## src/rtl/ro_scan_pkg.sv

```systemverilog
// ro_scan_pkg: shared types and constants for the ring-oscillator scan
// controller.
//   state_t    - controller FSM state encoding
//   SETTLE_MIN - the smallest usable settle length. The synchronizer plus
//                edge detector need three samples of the new RO before the
//                gate opens.
//   cnt_max()  - all-ones value for a counter of a given width
package ro_scan_pkg;

    typedef enum logic [1:0] {
        ST_IDLE   = 2'd0,
        ST_SETTLE = 2'd1,
        ST_GATE   = 2'd2,
        ST_REPORT = 2'd3
    } state_t;

    localparam int SETTLE_MIN = 3;

    function automatic logic [63:0] cnt_max(input int width);
        return (width >= 64) ? {64{1'b1}} : ((64'd1 << width) - 64'd1);
    endfunction

endpackage

```

## src/rtl/ro_edge_counter.sv

```systemverilog
// ro_edge_counter: samples one asynchronous RO output and counts its
// rising edges.
//   clk, rst_n - system clock, async active-low reset
//   clr        - clears the synchronizer, the edge history and the count
//   en         - count detected edges while high
//   async_in   - raw RO output, asynchronous to clk
//   cnt_nxt    - count including this cycle's edge. The controller latches
//                it on the last gate cycle.
// Build option: RO_SCAN_SATURATE_EN makes the count stick at all-ones
// instead of wrapping.
module ro_edge_counter
    import ro_scan_pkg::*;
#(
    parameter int CNT_W = 24
)(
    input  logic             clk,
    input  logic             rst_n,
    input  logic             clr,
    input  logic             en,
    input  logic             async_in,
    output logic [CNT_W-1:0] cnt_nxt
);

    // [0],[1]: two-flop synchronizer; [2]: previous synchronized value
    logic [2:0]       r_sync;
    logic [CNT_W-1:0] r_cnt;
    logic             w_edge;

`ifdef RO_SCAN_SATURATE_EN
    localparam logic [CNT_W-1:0] CNT_MAX = CNT_W'(cnt_max(CNT_W));
`endif

    assign w_edge = r_sync[1] & ~r_sync[2];

    always_comb begin
        cnt_nxt = r_cnt;
        if (en && w_edge) begin
`ifdef RO_SCAN_SATURATE_EN
            if (r_cnt != CNT_MAX) begin
                cnt_nxt = r_cnt + CNT_W'(1);
            end
`else
            cnt_nxt = r_cnt + CNT_W'(1);
`endif
        end
    end

    always_ff @(posedge clk or negedge rst_n) begin
        if (!rst_n) begin
            r_sync <= '0;
            r_cnt  <= '0;
        end else if (clr) begin
            r_sync <= '0;
            r_cnt  <= '0;
        end else begin
            r_sync <= {r_sync[1:0], async_in};
            r_cnt  <= cnt_nxt;
        end
    end

endmodule

```

## src/rtl/ro_scan_ctrl.sv

```systemverilog
// ro_scan_ctrl: scans the RO array one oscillator at a time. Each
// oscillator is enabled and allowed to settle. Its rising edges are then
// counted over a gate window, and the count is offered on a valid/ready
// port.
//   clk, rst_n      - system clock, async active-low reset
//   start, abort    - begin a scan (IDLE only) / terminate a running scan
//   gate_cycles     - gate length, latched on start (0 acts as 1)
//   ro_in, ro_en    - raw RO outputs / one-hot-or-zero RO enables
//   res_valid/ready - result handshake; res_idx, res_count are the payload
//   busy, done      - not idle / one-cycle pulse after the last transfer
// Build option: RO_SCAN_SATURATE_EN (count saturates instead of wrapping).
//
// state     | meaning
// ST_IDLE   | waiting for start, all enables off
// ST_SETTLE | RO[idx] enabled, letting it settle and filling the synchronizer
// ST_GATE   | RO[idx] enabled, counting edges
// ST_REPORT | enables off, result held until accepted
module ro_scan_ctrl
    import ro_scan_pkg::*;
#(
    parameter  int NUM_RO = 20,
    parameter  int GATE_W = 16,
    parameter  int CNT_W  = 24,
    parameter  int SETTLE = 4,
    localparam int IDX_W  = (NUM_RO > 1) ? $clog2(NUM_RO) : 1
)(
    input  logic              clk,
    input  logic              rst_n,
    input  logic              start,
    input  logic              abort,
    input  logic [GATE_W-1:0] gate_cycles,
    input  logic [NUM_RO-1:0] ro_in,
    output logic [NUM_RO-1:0] ro_en,
    output logic              res_valid,
    input  logic              res_ready,
    output logic [IDX_W-1:0]  res_idx,
    output logic [CNT_W-1:0]  res_count,
    output logic              busy,
    output logic              done
);

    localparam logic [GATE_W-1:0] SETTLE_LD = GATE_W'(SETTLE - 1);
    localparam logic [IDX_W-1:0]  LAST_IDX  = IDX_W'(NUM_RO - 1);

    state_t            r_state;
    logic [IDX_W-1:0]  r_idx;
    logic [GATE_W-1:0] r_gate;
    logic [GATE_W-1:0] r_tmr;

    logic              w_ro_sel;
    logic              w_cnt_clr;
    logic              w_cnt_en;
    logic [CNT_W-1:0]  w_cnt_nxt;
    logic [IDX_W-1:0]  w_idx_nxt;

    assign w_ro_sel  = ro_in[r_idx];
    // Clearing during REPORT as well as IDLE means every SETTLE starts with
    // an empty synchronizer, so no edge leaks from the previous RO.
    assign w_cnt_clr = (r_state == ST_IDLE) || (r_state == ST_REPORT);
    assign w_cnt_en  = (r_state == ST_GATE);
    assign w_idx_nxt = r_idx + IDX_W'(1);

    ro_edge_counter #(
        .CNT_W (CNT_W)
    ) u_edge_counter (
        .clk      (clk),
        .rst_n    (rst_n),
        .clr      (w_cnt_clr),
        .en       (w_cnt_en),
        .async_in (w_ro_sel),
        .cnt_nxt  (w_cnt_nxt)
    );

    always_ff @(posedge clk or negedge rst_n) begin
        if (!rst_n) begin
            r_state   <= ST_IDLE;
            r_idx     <= '0;
            r_gate    <= '0;
            r_tmr     <= '0;
            ro_en     <= '0;
            res_valid <= 1'b0;
            res_idx   <= '0;
            res_count <= '0;
            busy      <= 1'b0;
            done      <= 1'b0;
        end else begin
            done <= 1'b0;
            if ((r_state != ST_IDLE) && abort) begin
                r_state   <= ST_IDLE;
                ro_en     <= '0;
                res_valid <= 1'b0;
                busy      <= 1'b0;
            end else begin
                case (r_state)
                    ST_IDLE: begin
                        if (start) begin
                            r_state <= ST_SETTLE;
                            r_gate  <= (gate_cycles == '0) ? GATE_W'(1) : gate_cycles;
                            r_idx   <= '0;
                            r_tmr   <= SETTLE_LD;
                            ro_en   <= NUM_RO'(1);
                            busy    <= 1'b1;
                        end
                    end
                    ST_SETTLE: begin
                        if (r_tmr == '0) begin
                            r_state <= ST_GATE;
                            r_tmr   <= r_gate - GATE_W'(1);
                        end else begin
                            r_tmr <= r_tmr - GATE_W'(1);
                        end
                    end
                    ST_GATE: begin
                        if (r_tmr == '0) begin
                            r_state   <= ST_REPORT;
                            ro_en     <= '0;
                            res_valid <= 1'b1;
                            res_idx   <= r_idx;
                            res_count <= w_cnt_nxt;
                        end else begin
                            r_tmr <= r_tmr - GATE_W'(1);
                        end
                    end
                    ST_REPORT: begin
                        if (res_ready) begin
                            res_valid <= 1'b0;
                            if (r_idx == LAST_IDX) begin
                                r_state <= ST_IDLE;
                                busy    <= 1'b0;
                                done    <= 1'b1;
                            end else begin
                                r_state <= ST_SETTLE;
                                r_idx   <= w_idx_nxt;
                                r_tmr   <= SETTLE_LD;
                                ro_en   <= NUM_RO'(1) << w_idx_nxt;
                            end
                        end
                    end
                    default: r_state <= ST_IDLE;
                endcase
            end
        end
    end

endmodule

```

## config.mk

```make
export PLATFORM = ihp-sg13g2
export DESIGN_NAME = ro_scan_ctrl
export DESIGN_NICKNAME = d
export VERILOG_FILES = /design/src/rtl/ro_scan_pkg.sv /design/src/rtl/ro_edge_counter.sv /design/src/rtl/ro_scan_ctrl.sv
export SDC_FILE = /design/constraint.sdc
export NUM_CORES = 1
export LEC_CHECK = 0
export CORE_ASPECT_RATIO = 1.75
export CORE_MARGIN = 24
export CORE_UTILIZATION = 30
export CTS_CLUSTER_DIAMETER = 40
export DETAILED_ROUTE_END_ITERATION = 12
export DONT_BUFFER_PORTS = 1
export PLACE_DENSITY = 0.51
export SYNTH_ARGS = -nofsm -noshare
export SYNTH_HDL_FRONTEND = slang
export SYNTH_HIERARCHICAL = 1
export SYNTH_SLANG_ARGS = --single-unit
```

## constraint.sdc

```tcl
create_clock -name clk -period 2.84 [get_ports clk]
set_input_delay 0.426 -clock clk [delete_from_list [all_inputs] [get_ports clk]]
set_output_delay 0.426 -clock clk [all_outputs]
set_load 0.02 [all_outputs]
```

==> results of run 1 <==
-- cells by family after synthesis --
group           Yosys count  share of synthesized area, %
simple gates            245                          19.6
compound gates           91                          7.47
buf+inv                  62                          6.26
flops                   118                          48.8
xor+xnor                 31                          3.80
mux                      85                          14.0
-- power breakdown --
| group | internal [W] | switching (W) | total [W] |
|---|---|---|---|
| sequential | 0.00254 | 0.000148 | 0.00269 |
| clock | 0.00168 | 0.000664 | 0.00234 |
| combinational | 0.000277 | 0.000301 | 0.000578 |
| total | 0.00449 | 0.00111 | 0.00561 |
-- path summary, 6_finish.rpt --
kind	to	slack, ns	from	depth (start not counted)
worst max-delay path	res_count[20]	0.86	r_state[0]	8
worst min-delay path	r_state[1]	0.12	abort	1
worst max register to register	res_count[20]	0.86	r_state[0]	8
worst min register to register	u_edge_counter/r_sync[1]	0.26	u_edge_counter/r_sync[0]	1
max in group asynchronous	res_count[23]	2.57	rst_n	0
min in group asynchronous	r_gate[0]	0.19	rst_n	0
-- metrics by stage --
| step | hold slack [ns] | power (W) | instances | util (%) | setup WS [ns] |
|---|---|---|---|---|---|
| floorplan | 0.246 | 0.00319 | 632 | - | 1.30 |
| global placement | 0.253 | 0.00327 | 627 | 29.9 | 0.860 |
| detailed placement | 0.255 | 0.00328 | 627 | 29.9 | 0.809 |
| CTS | 0.0988 | 0.00564 | 686 | 33.9 | 0.801 |
| global route | 0.0870 | 0.00582 | 686 | 33.9 | 0.628 |
| finish | 0.119 | 0.00561 | 686 | 33.9 | 0.859 |
-- flip-flops by register name (all words and copies together) (netlist names) --
register               flops
r_idx                      5
u_edge_counter/r_sync      3
busy                       1
res_idx                    5
res_valid                  1
r_tmr                     16
r_state                    2
res_count                 24
ro_en                     20
done                       1
r_gate                    16
u_edge_counter/r_cnt      24
-- per-layer routing --
layer / GRT usage (%) / part of all wire (%) / routed length (um) / vias up
Metal1: - / - / - / 2433
Metal2: 14.0 / 59 / 13700 / 2217
Metal3: 7.27 / 39 / 9140 / 71
Metal4: 0 / 1.5 / 346 / 0
Metal5: 0 / 0 / 0 / -
-- cell usage in the layout (no fill, tap or decap), drive strengths merged, types with 10 or more instances in the layout --
master  count
xor2       15
nor2       40
o21ai      49
buf        89
nand4      10
inv        27
nand3      29
nand2      36
nand2b     11
nor4       15
mux2       79
xnor2      16
a21oi      24
nor2b      32
nor3       29
dfrbpq    118
and2       18
-- worst max-delay path: stages, from the launching register on --
cell,delay [ns]
dfrbpq_1,0.22
inv_2,0.08
nand2_2,0.15
inv_1,0.10
and2_1,0.17
nand4_1,0.60
nor4_2,0.27
xor2_1,0.16
mux2_1,0.10
-- layout make-up --
cell class | count | area (um2) | area share [%]
clock inverters | 10 | 54.4 | 0.417
multi-input cells | 452 | 5330 | 40.8
flip-flops and latches | 118 | 5780 | 44.3
inverters | 17 | 94.3 | 0.723
repair buffers | 40 | 292 | 2.24
clock buffers | 49 | 1500 | 11.5
==> metrics.cfg, run 1 <==
[timing]
fanout_violations = 1
setup-violations-final = 0
tightest_slew_ns = 0.697
rsz0062_at_grt = no
fin_setup_tns_ns = 0
fmax_mhz = 505
fin_skew_ns = 0.00965
hold_viol_final = 0
finalCritPeriodShare_pct = 69.7
maxSlewViolCount = 0
slew_headroom_pct = 72.2
min_period_ns = 1.98

[logic_synthesis]
synth_ff_type = dfrbpq_1
synth_top_area_share_pct = 48.8
postSynthCellCount = 632
synth_nets = 673
yosysWarnings = 4
synth_commonest_cells = dfrbpq_1 (118), mux2_1 (79), o21ai_1 (49), nor2_1 (40), nand2_1 (33)
synthesis.area_um2 = 11800
yosys.area.top_type = dfrbpq_1
synth.area.top_cells = dfrbpq_1 (49%), mux2_1 (12%), o21ai_1 (3.8%)
synthesis.area_per_instance_um2 = 18.7
yosysMostFrequentCell = dfrbpq_1
synth_cell_types = 39
synth_seq_cells = 118
yosysSeqAreaShare_pct = 48.8

[floorplanning]
nWellTaps = 0
coreArea_um2 = 38500
rows = 68
die-width_um = 198
die_h_um = 311
die_area_um2 = 61600
initial_core_util_pct = 30.8
ios = 93

[run]
max-cap-violations = 0

[place]
place_area_um2 = 11500
place_congestion = 0.504
dp_hpwl_um = 17000
io_buffers = 0

[route]
drt-initial-drc-count = 280
wl_per_cell_um = 33.8
drt-total-wl_um = 23200
dr.pass1.iters = 4
ant_nets = 0
vias_per_cell = 6.88
drc = 0
via_count = 4721

[global_routing]
grt_pass1_vias = 4918
antenna_found_initial = 0
grt_overflow = 0
grt_max_degree = 119
grt_pass1_wl_um = 35800
grt_use_total_pct = 5.15

[clock_tree]
cts_buffer_depth = 3
cts_tree = built
cts_buffers = 49
cts_setup_buffers = 0
clock_sinks = 118
insertion_delay_ns = 0.37
clk_pin_slew_ns = 0.02
cts_hold_buf = 0
htree_levels = 5
cts_resized = 0
cts_root_buf = buf_8

[final_layout]
drive_gt1_share_pct = 9.91
design.final.nets = 719
final_area_um2 = 13100
diodes = 0
nFillCells = 2443
area_delta_synth_final_pct = 10.2

[run_status]
status = finished with violations
violations = fanout limit

[worst_setup_path]
required_ns = 3.09
cp.arrival_ns = 2.23
setup.worst_path.class = reg2reg
crit_path_end_kind = register
cp_max_fo = 8
start_kind = register

[power_and_ir_drop]
p_per_area_nw_per_um2 = 430
leakagePower_nw = 1670
ir_drop_uv = 4900

[min_path]
min_path_type = in2reg

Note: power is estimated with default switching activity, not from simulation.
==> run 2: changes to the inputs <==
clock period = 2 ns   (was 2.84 ns; I/O delays follow)
==> metrics.cfg, run 2 (synthesis results as in run 1) <==
[route]
drt-initial-drc-count = 202
vias_per_cell = 6.83
wl_per_cell_um = 33.7
drt-total-wl_um = 23600
ant_nets = 0
wl_metal3_um = 9300
dr.pass1.iters = 7
drc = 0
via_count = 4795
wl_metal4_um = 635
top_layer_used = Metal4
drt-metal2-wl_um = 13700

[power_and_ir_drop]
p_per_area_nw_per_um2 = 608
leakagePower_nw = 1660
switching_share_pct = 20.1
intPower_w = 0.00641
p_seq_share_pct = 47.7
switchingPower_w = 0.00161
clockPowerShare_pct = 41.6
ir_drop_uv = 12400
p_comb_share_pct = 10.6

[floorplanning]
die_area_um2 = 61600
rows = 68
ios = 93
initial_core_util_pct = 30.8
nWellTaps = 0
coreArea_um2 = 38500
die-width_um = 198
die_h_um = 311

[worst_setup_path]
start_kind = register
path_cells = nor4_2 -> and3_1 -> buf_1 -> nand2_2 -> nor3_2 -> buf_2 -> buf_1 -> mux2_1
critPathMostFrequentCell = buf_1
required_ns = 2.24
crit_path_end_kind = register
max_stage_delay_ns = 0.24
setup.worst_path.class = reg2reg
critPathSlowestCell = dfrbpq_1
cp_max_fo = 8
cp.arrival_ns = 1.91

[clock_tree]
clock_sinks = 118
insertion_delay_ns = 0.37
clk_pin_slew_ns = 0.02
cts_root_buf = buf_8
cts_resized = 0
cts_tree = built
cts_buffer_depth = 3
cts_buffers = 49
htree_levels = 5

[global_routing]
antenna_found_initial = 0
grt_pass1_wl_um = 36300
grt_max_degree = 119
grt_use_total_pct = 5.22
grt_overflow = 0
grt_pass1_vias = 4939

[timing]
setup-violations-final = 0
maxSlewViolCount = 0
whs_ns = 0.0557
fanout_violations = 1
tightest_slew_ns = 0.353
rsz0062_at_grt = no
fin_setup_tns_ns = 0
fin_skew_ns = 0.00517
finalCritPeriodShare_pct = 83.2
slew_headroom_pct = 85.9
min_period_ns = 1.66
hold_viol_final = 0
fmax_mhz = 601

[final_layout]
seq_area_um2 = 5780
design.final.nets = 735
area_delta_synth_final_pct = 11.3
diodes = 0
nFillCells = 2440
layout_commonest_cell = dfrbpq_1
final_cell_mix = dfrbpq_1 (118), mux2_1 (79), o21ai_1 (49), buf_1 (49), nor2_1 (40)
drive_gt1_share_pct = 10.4
reg_top3 = res_count: 24 flops, u_edge_counter/r_cnt: 24 flops, ro_en: 20 flops
multi_input_area_um2 = 5330

[place]
io_buffers = 0
place_congestion = 0.505
dp_hpwl_um = 17300

[run_status]
status = finished with violations
violations = fanout limit

[min_path]
min_path_type = in2async

[run]
max-cap-violations = 0

run 2: cell count changes in the layout (fill, tap and decap cells not counted), sizes merged:
cell         change
buf             +15
dlygate4sd3      +1
run 2: stage by stage:
step                      worst slack, ns  util [%]  instances  area, um2  total power (W)
after floorplan                     0.462         -        632      11800          0.00452
after global placement              0.338      30.2        642      11600          0.00468
after detailed placement            0.333      30.2        642      11600          0.00471
after CTS                           0.313      34.3        702      13200          0.00808
after global routing                0.121      34.3        702      13200          0.00835
final                               0.335      34.3        702      13200          0.00802
run 2: area by class of cell:
class | count | area share [%]
repair buffers | 56 | 3.23
multi-input cells | 452 | 40.4
inverters | 17 | 0.716
clock inverters | 10 | 0.413
flip-flops and latches | 118 | 43.8
clock buffers | 49 | 11.4
run 2: final timing paths:
kind	from	endpoint	slack (ns)	cells after the start
hold reg to reg	u_edge_counter/r_sync[0]	u_edge_counter/r_sync[1]	0.26	1
setup reg to reg	r_tmr[0]	res_count[3]	0.34	8
setup / recovery	r_tmr[0]	res_count[3]	0.34	8
max in group asynchronous	rst_n	res_count[7]	1.83	0
hold / removal	rst_n	r_tmr[5]	0.06	0
min in group clk	res_ready	done	0.06	2
run 2: critical path: cells and delay by family (launching register included):
| kind | cells | cell delay, ns |
|---|---|---|
| buf+inv | 3 | 0.50 |
| flops | 1 | 0.24 |
| mux | 1 | 0.21 |
| simple gates | 4 | 0.59 |
run 2: metal layers:
metal | vias to the layer above | track usage [%]
Metal3 | 120 | 7.39
Metal1 | 2468 | -
Metal4 | 0 | 0.0283
Metal5 | - | 0
Metal2 | 2207 | 14.1
run 2: power groups by stage:
stage	combinational (W)	clock, W	sequential [W]
final	0.000854	0.00334	0.00383
after CTS	0.000859	0.00339	0.00383
after global placement	0.000843	0	0.00384
after floorplan	0.000757	0	0.00377
after detailed placement	0.000852	0	0.00385
after global routing	0.000958	0.00353	0.00386
run 2: repair_timing:
item | 4_1_cts | 5_1_grt
setup endpoints to repair | 0 | 0
hold endpoints to repair | 1 | 0
setup buffers | 0 | 0
hold buffers | 1 | 0
==> run 3: changes to the inputs <==
PLACE_DENSITY = 0.53   (was 0.51)
clock period = 1.38 ns   (was 2 ns; I/O delays follow)
==> metrics.cfg, run 3 (synthesis results as in run 1) <==
[route]
wl_per_cell_um = 31.9
drt-metal2-wl_um = 14800
wl_metal3_um = 9670
drt-initial-drc-count = 315
drt-total-wl_um = 25100
via_count = 5168
wl_metal4_um = 665
dr.pass1.iters = 4
vias_per_cell = 6.55
drc = 0
ant_nets = 0

[clock_tree]
cts_root_buf = buf_8
htree_levels = 5
clk_pin_slew_ns = 0.02
clock_sinks = 118
cts_tree = built
insertion_delay_ns = 0.37
cts_buffer_depth = 3
cts_buffers = 49

[timing]
min_period_ns = 1.41
setup-violations-final = 33
finalCritPeriodShare_pct = 102
slew_headroom_pct = 88.0
maxSlewViolCount = 0
worst_slack_ns = -0.0339
fin_skew_ns = 0.00960
rsz0062_at_grt = yes
fin_setup_tns_ns = -0.687
tightest_slew_ns = 0.302
hold_viol_final = 78
whs_ns = -0.0383
fanout_violations = 1
fmax_mhz = 707

[worst_setup_path]
crit_path_end_kind = register
ff2ff_setup_slack_ns = -0.03
setup.worst_path.class = reg2reg
cp_max_fo = 8
required_ns = 1.63
r2r_cells = 8
start_kind = register
cp.arrival_ns = 1.66
timing.rr.start = r_tmr[4]
r2r_end = ro_en[9]

[place]
place_congestion = 0.506
dp_hpwl_um = 18500
place_ws_ns = -0.0480
place_area_um2 = 12200
io_buffers = 0

[global_routing]
antenna_found_initial = 0
grt_use_total_pct = 5.44
grt_max_degree = 119
grt_pass1_vias = 5244
grt_overflow = 0
grt_pass1_wl_um = 37700

[floorplanning]
ios = 93
nWellTaps = 0
die_h_um = 311
coreArea_um2 = 38500
initial_core_util_pct = 30.8
die_area_um2 = 61600
die-width_um = 198
rows = 68

[power_and_ir_drop]
ir_drop_uv = 9510
p_per_area_nw_per_um2 = 831
leakagePower_nw = 1610

[final_layout]
final_cell_mix = dfrbpq_1 (116), buf_1 (84), mux2_1 (79), o21ai_1 (49), buf_8 (42)
design.final.nets = 822
fin_util_pct = 37.6
drive_gt1_share_pct = 16.0
layout_commonest_cell = dfrbpq_1
diodes = 0
area_delta_synth_final_pct = 22.1
final_area_um2 = 14500
reg_top3 = res_count: 24 flops, u_edge_counter/r_cnt: 24 flops, ro_en: 20 flops
nFillCells = 2366

[min_path]
min_path_type = in2async

[run_status]
violations = hold timing, fanout limit, setup timing
status = finished with violations

[run]
max-cap-violations = 0

[run 3: cell types whose count changed in the layout (fill, tap and decap cells not counted), sizes merged]
cell         delta
dlygate4sd3    +18
buf            +69
[run 3: final cells by class]
cell class,instances,area [um2],area share (%)
Inverter,17,96.2,0.665
Clock buffer,49,1500,10.4
Sequential cell,118,5780,40.0
Multi-Input combinational cell,452,5410,37.4
Timing Repair Buffer,143,1610,11.2
Clock inverter,10,54.4,0.376
[run 3: power by group]
group | switching [W] | internal (W) | total, W
clock network | 0.00135 | 0.00345 | 0.00480
logic | 0.000862 | 0.000891 | 0.00175
registers | 0.000233 | 0.00523 | 0.00547
total | 0.00244 | 0.00958 | 0.0120
[run 3: stage by stage]
stage,total power [W],instances
after CTS,0.0119,771
after detailed placement,0.00703,694
after global placement,0.00698,694
after floorplan,0.00656,632
final,0.0120,789
after global routing,0.0125,789
[run 3: how the worst max path moves through the flow]
stage	slack [ns]	endpoint	depth (start not counted)	start
5_1_grt	-0.09	ro_en[9]	8	r_tmr[4]
3_5_place_dp	-0.05	res_idx[4]	8	r_tmr[11]
2_1_floorplan	-0.07	res_count[0]	8	r_tmr[0]
4_1_cts	0.001	res_idx[4]	8	r_tmr[11]
6_report	-0.03	ro_en[9]	8	r_tmr[4]
3_3_place_gp	-0.04	res_idx[4]	8	r_tmr[11]
[run 3: repair_timing]
item	in CTS	in global routing
pin swaps	1	16
resized for setup	3	37
setup buffers	0	17
hold buffers	18	1
hold endpoints to repair	18	1
endpoints found under the setup margin	18	69
[run 3: worst max-delay path, cell delays in order, from the launching register on]
cell      delay, ns
dfrbpq_1       0.20
nor4_2         0.19
and3_2         0.22
and2_2         0.13
o21ai_1        0.09
a21oi_2        0.11
buf_8          0.11
buf_16         0.08
mux2_1         0.15
[run 3: per-layer routing]
layer,vias to the layer above,track usage (%),part of all wire (%)
Metal1,2649,-,-
Metal2,2415,14.8,59
Metal3,102,7.58,38
Metal4,2,0.106,2.6
Metal5,-,0,0.056
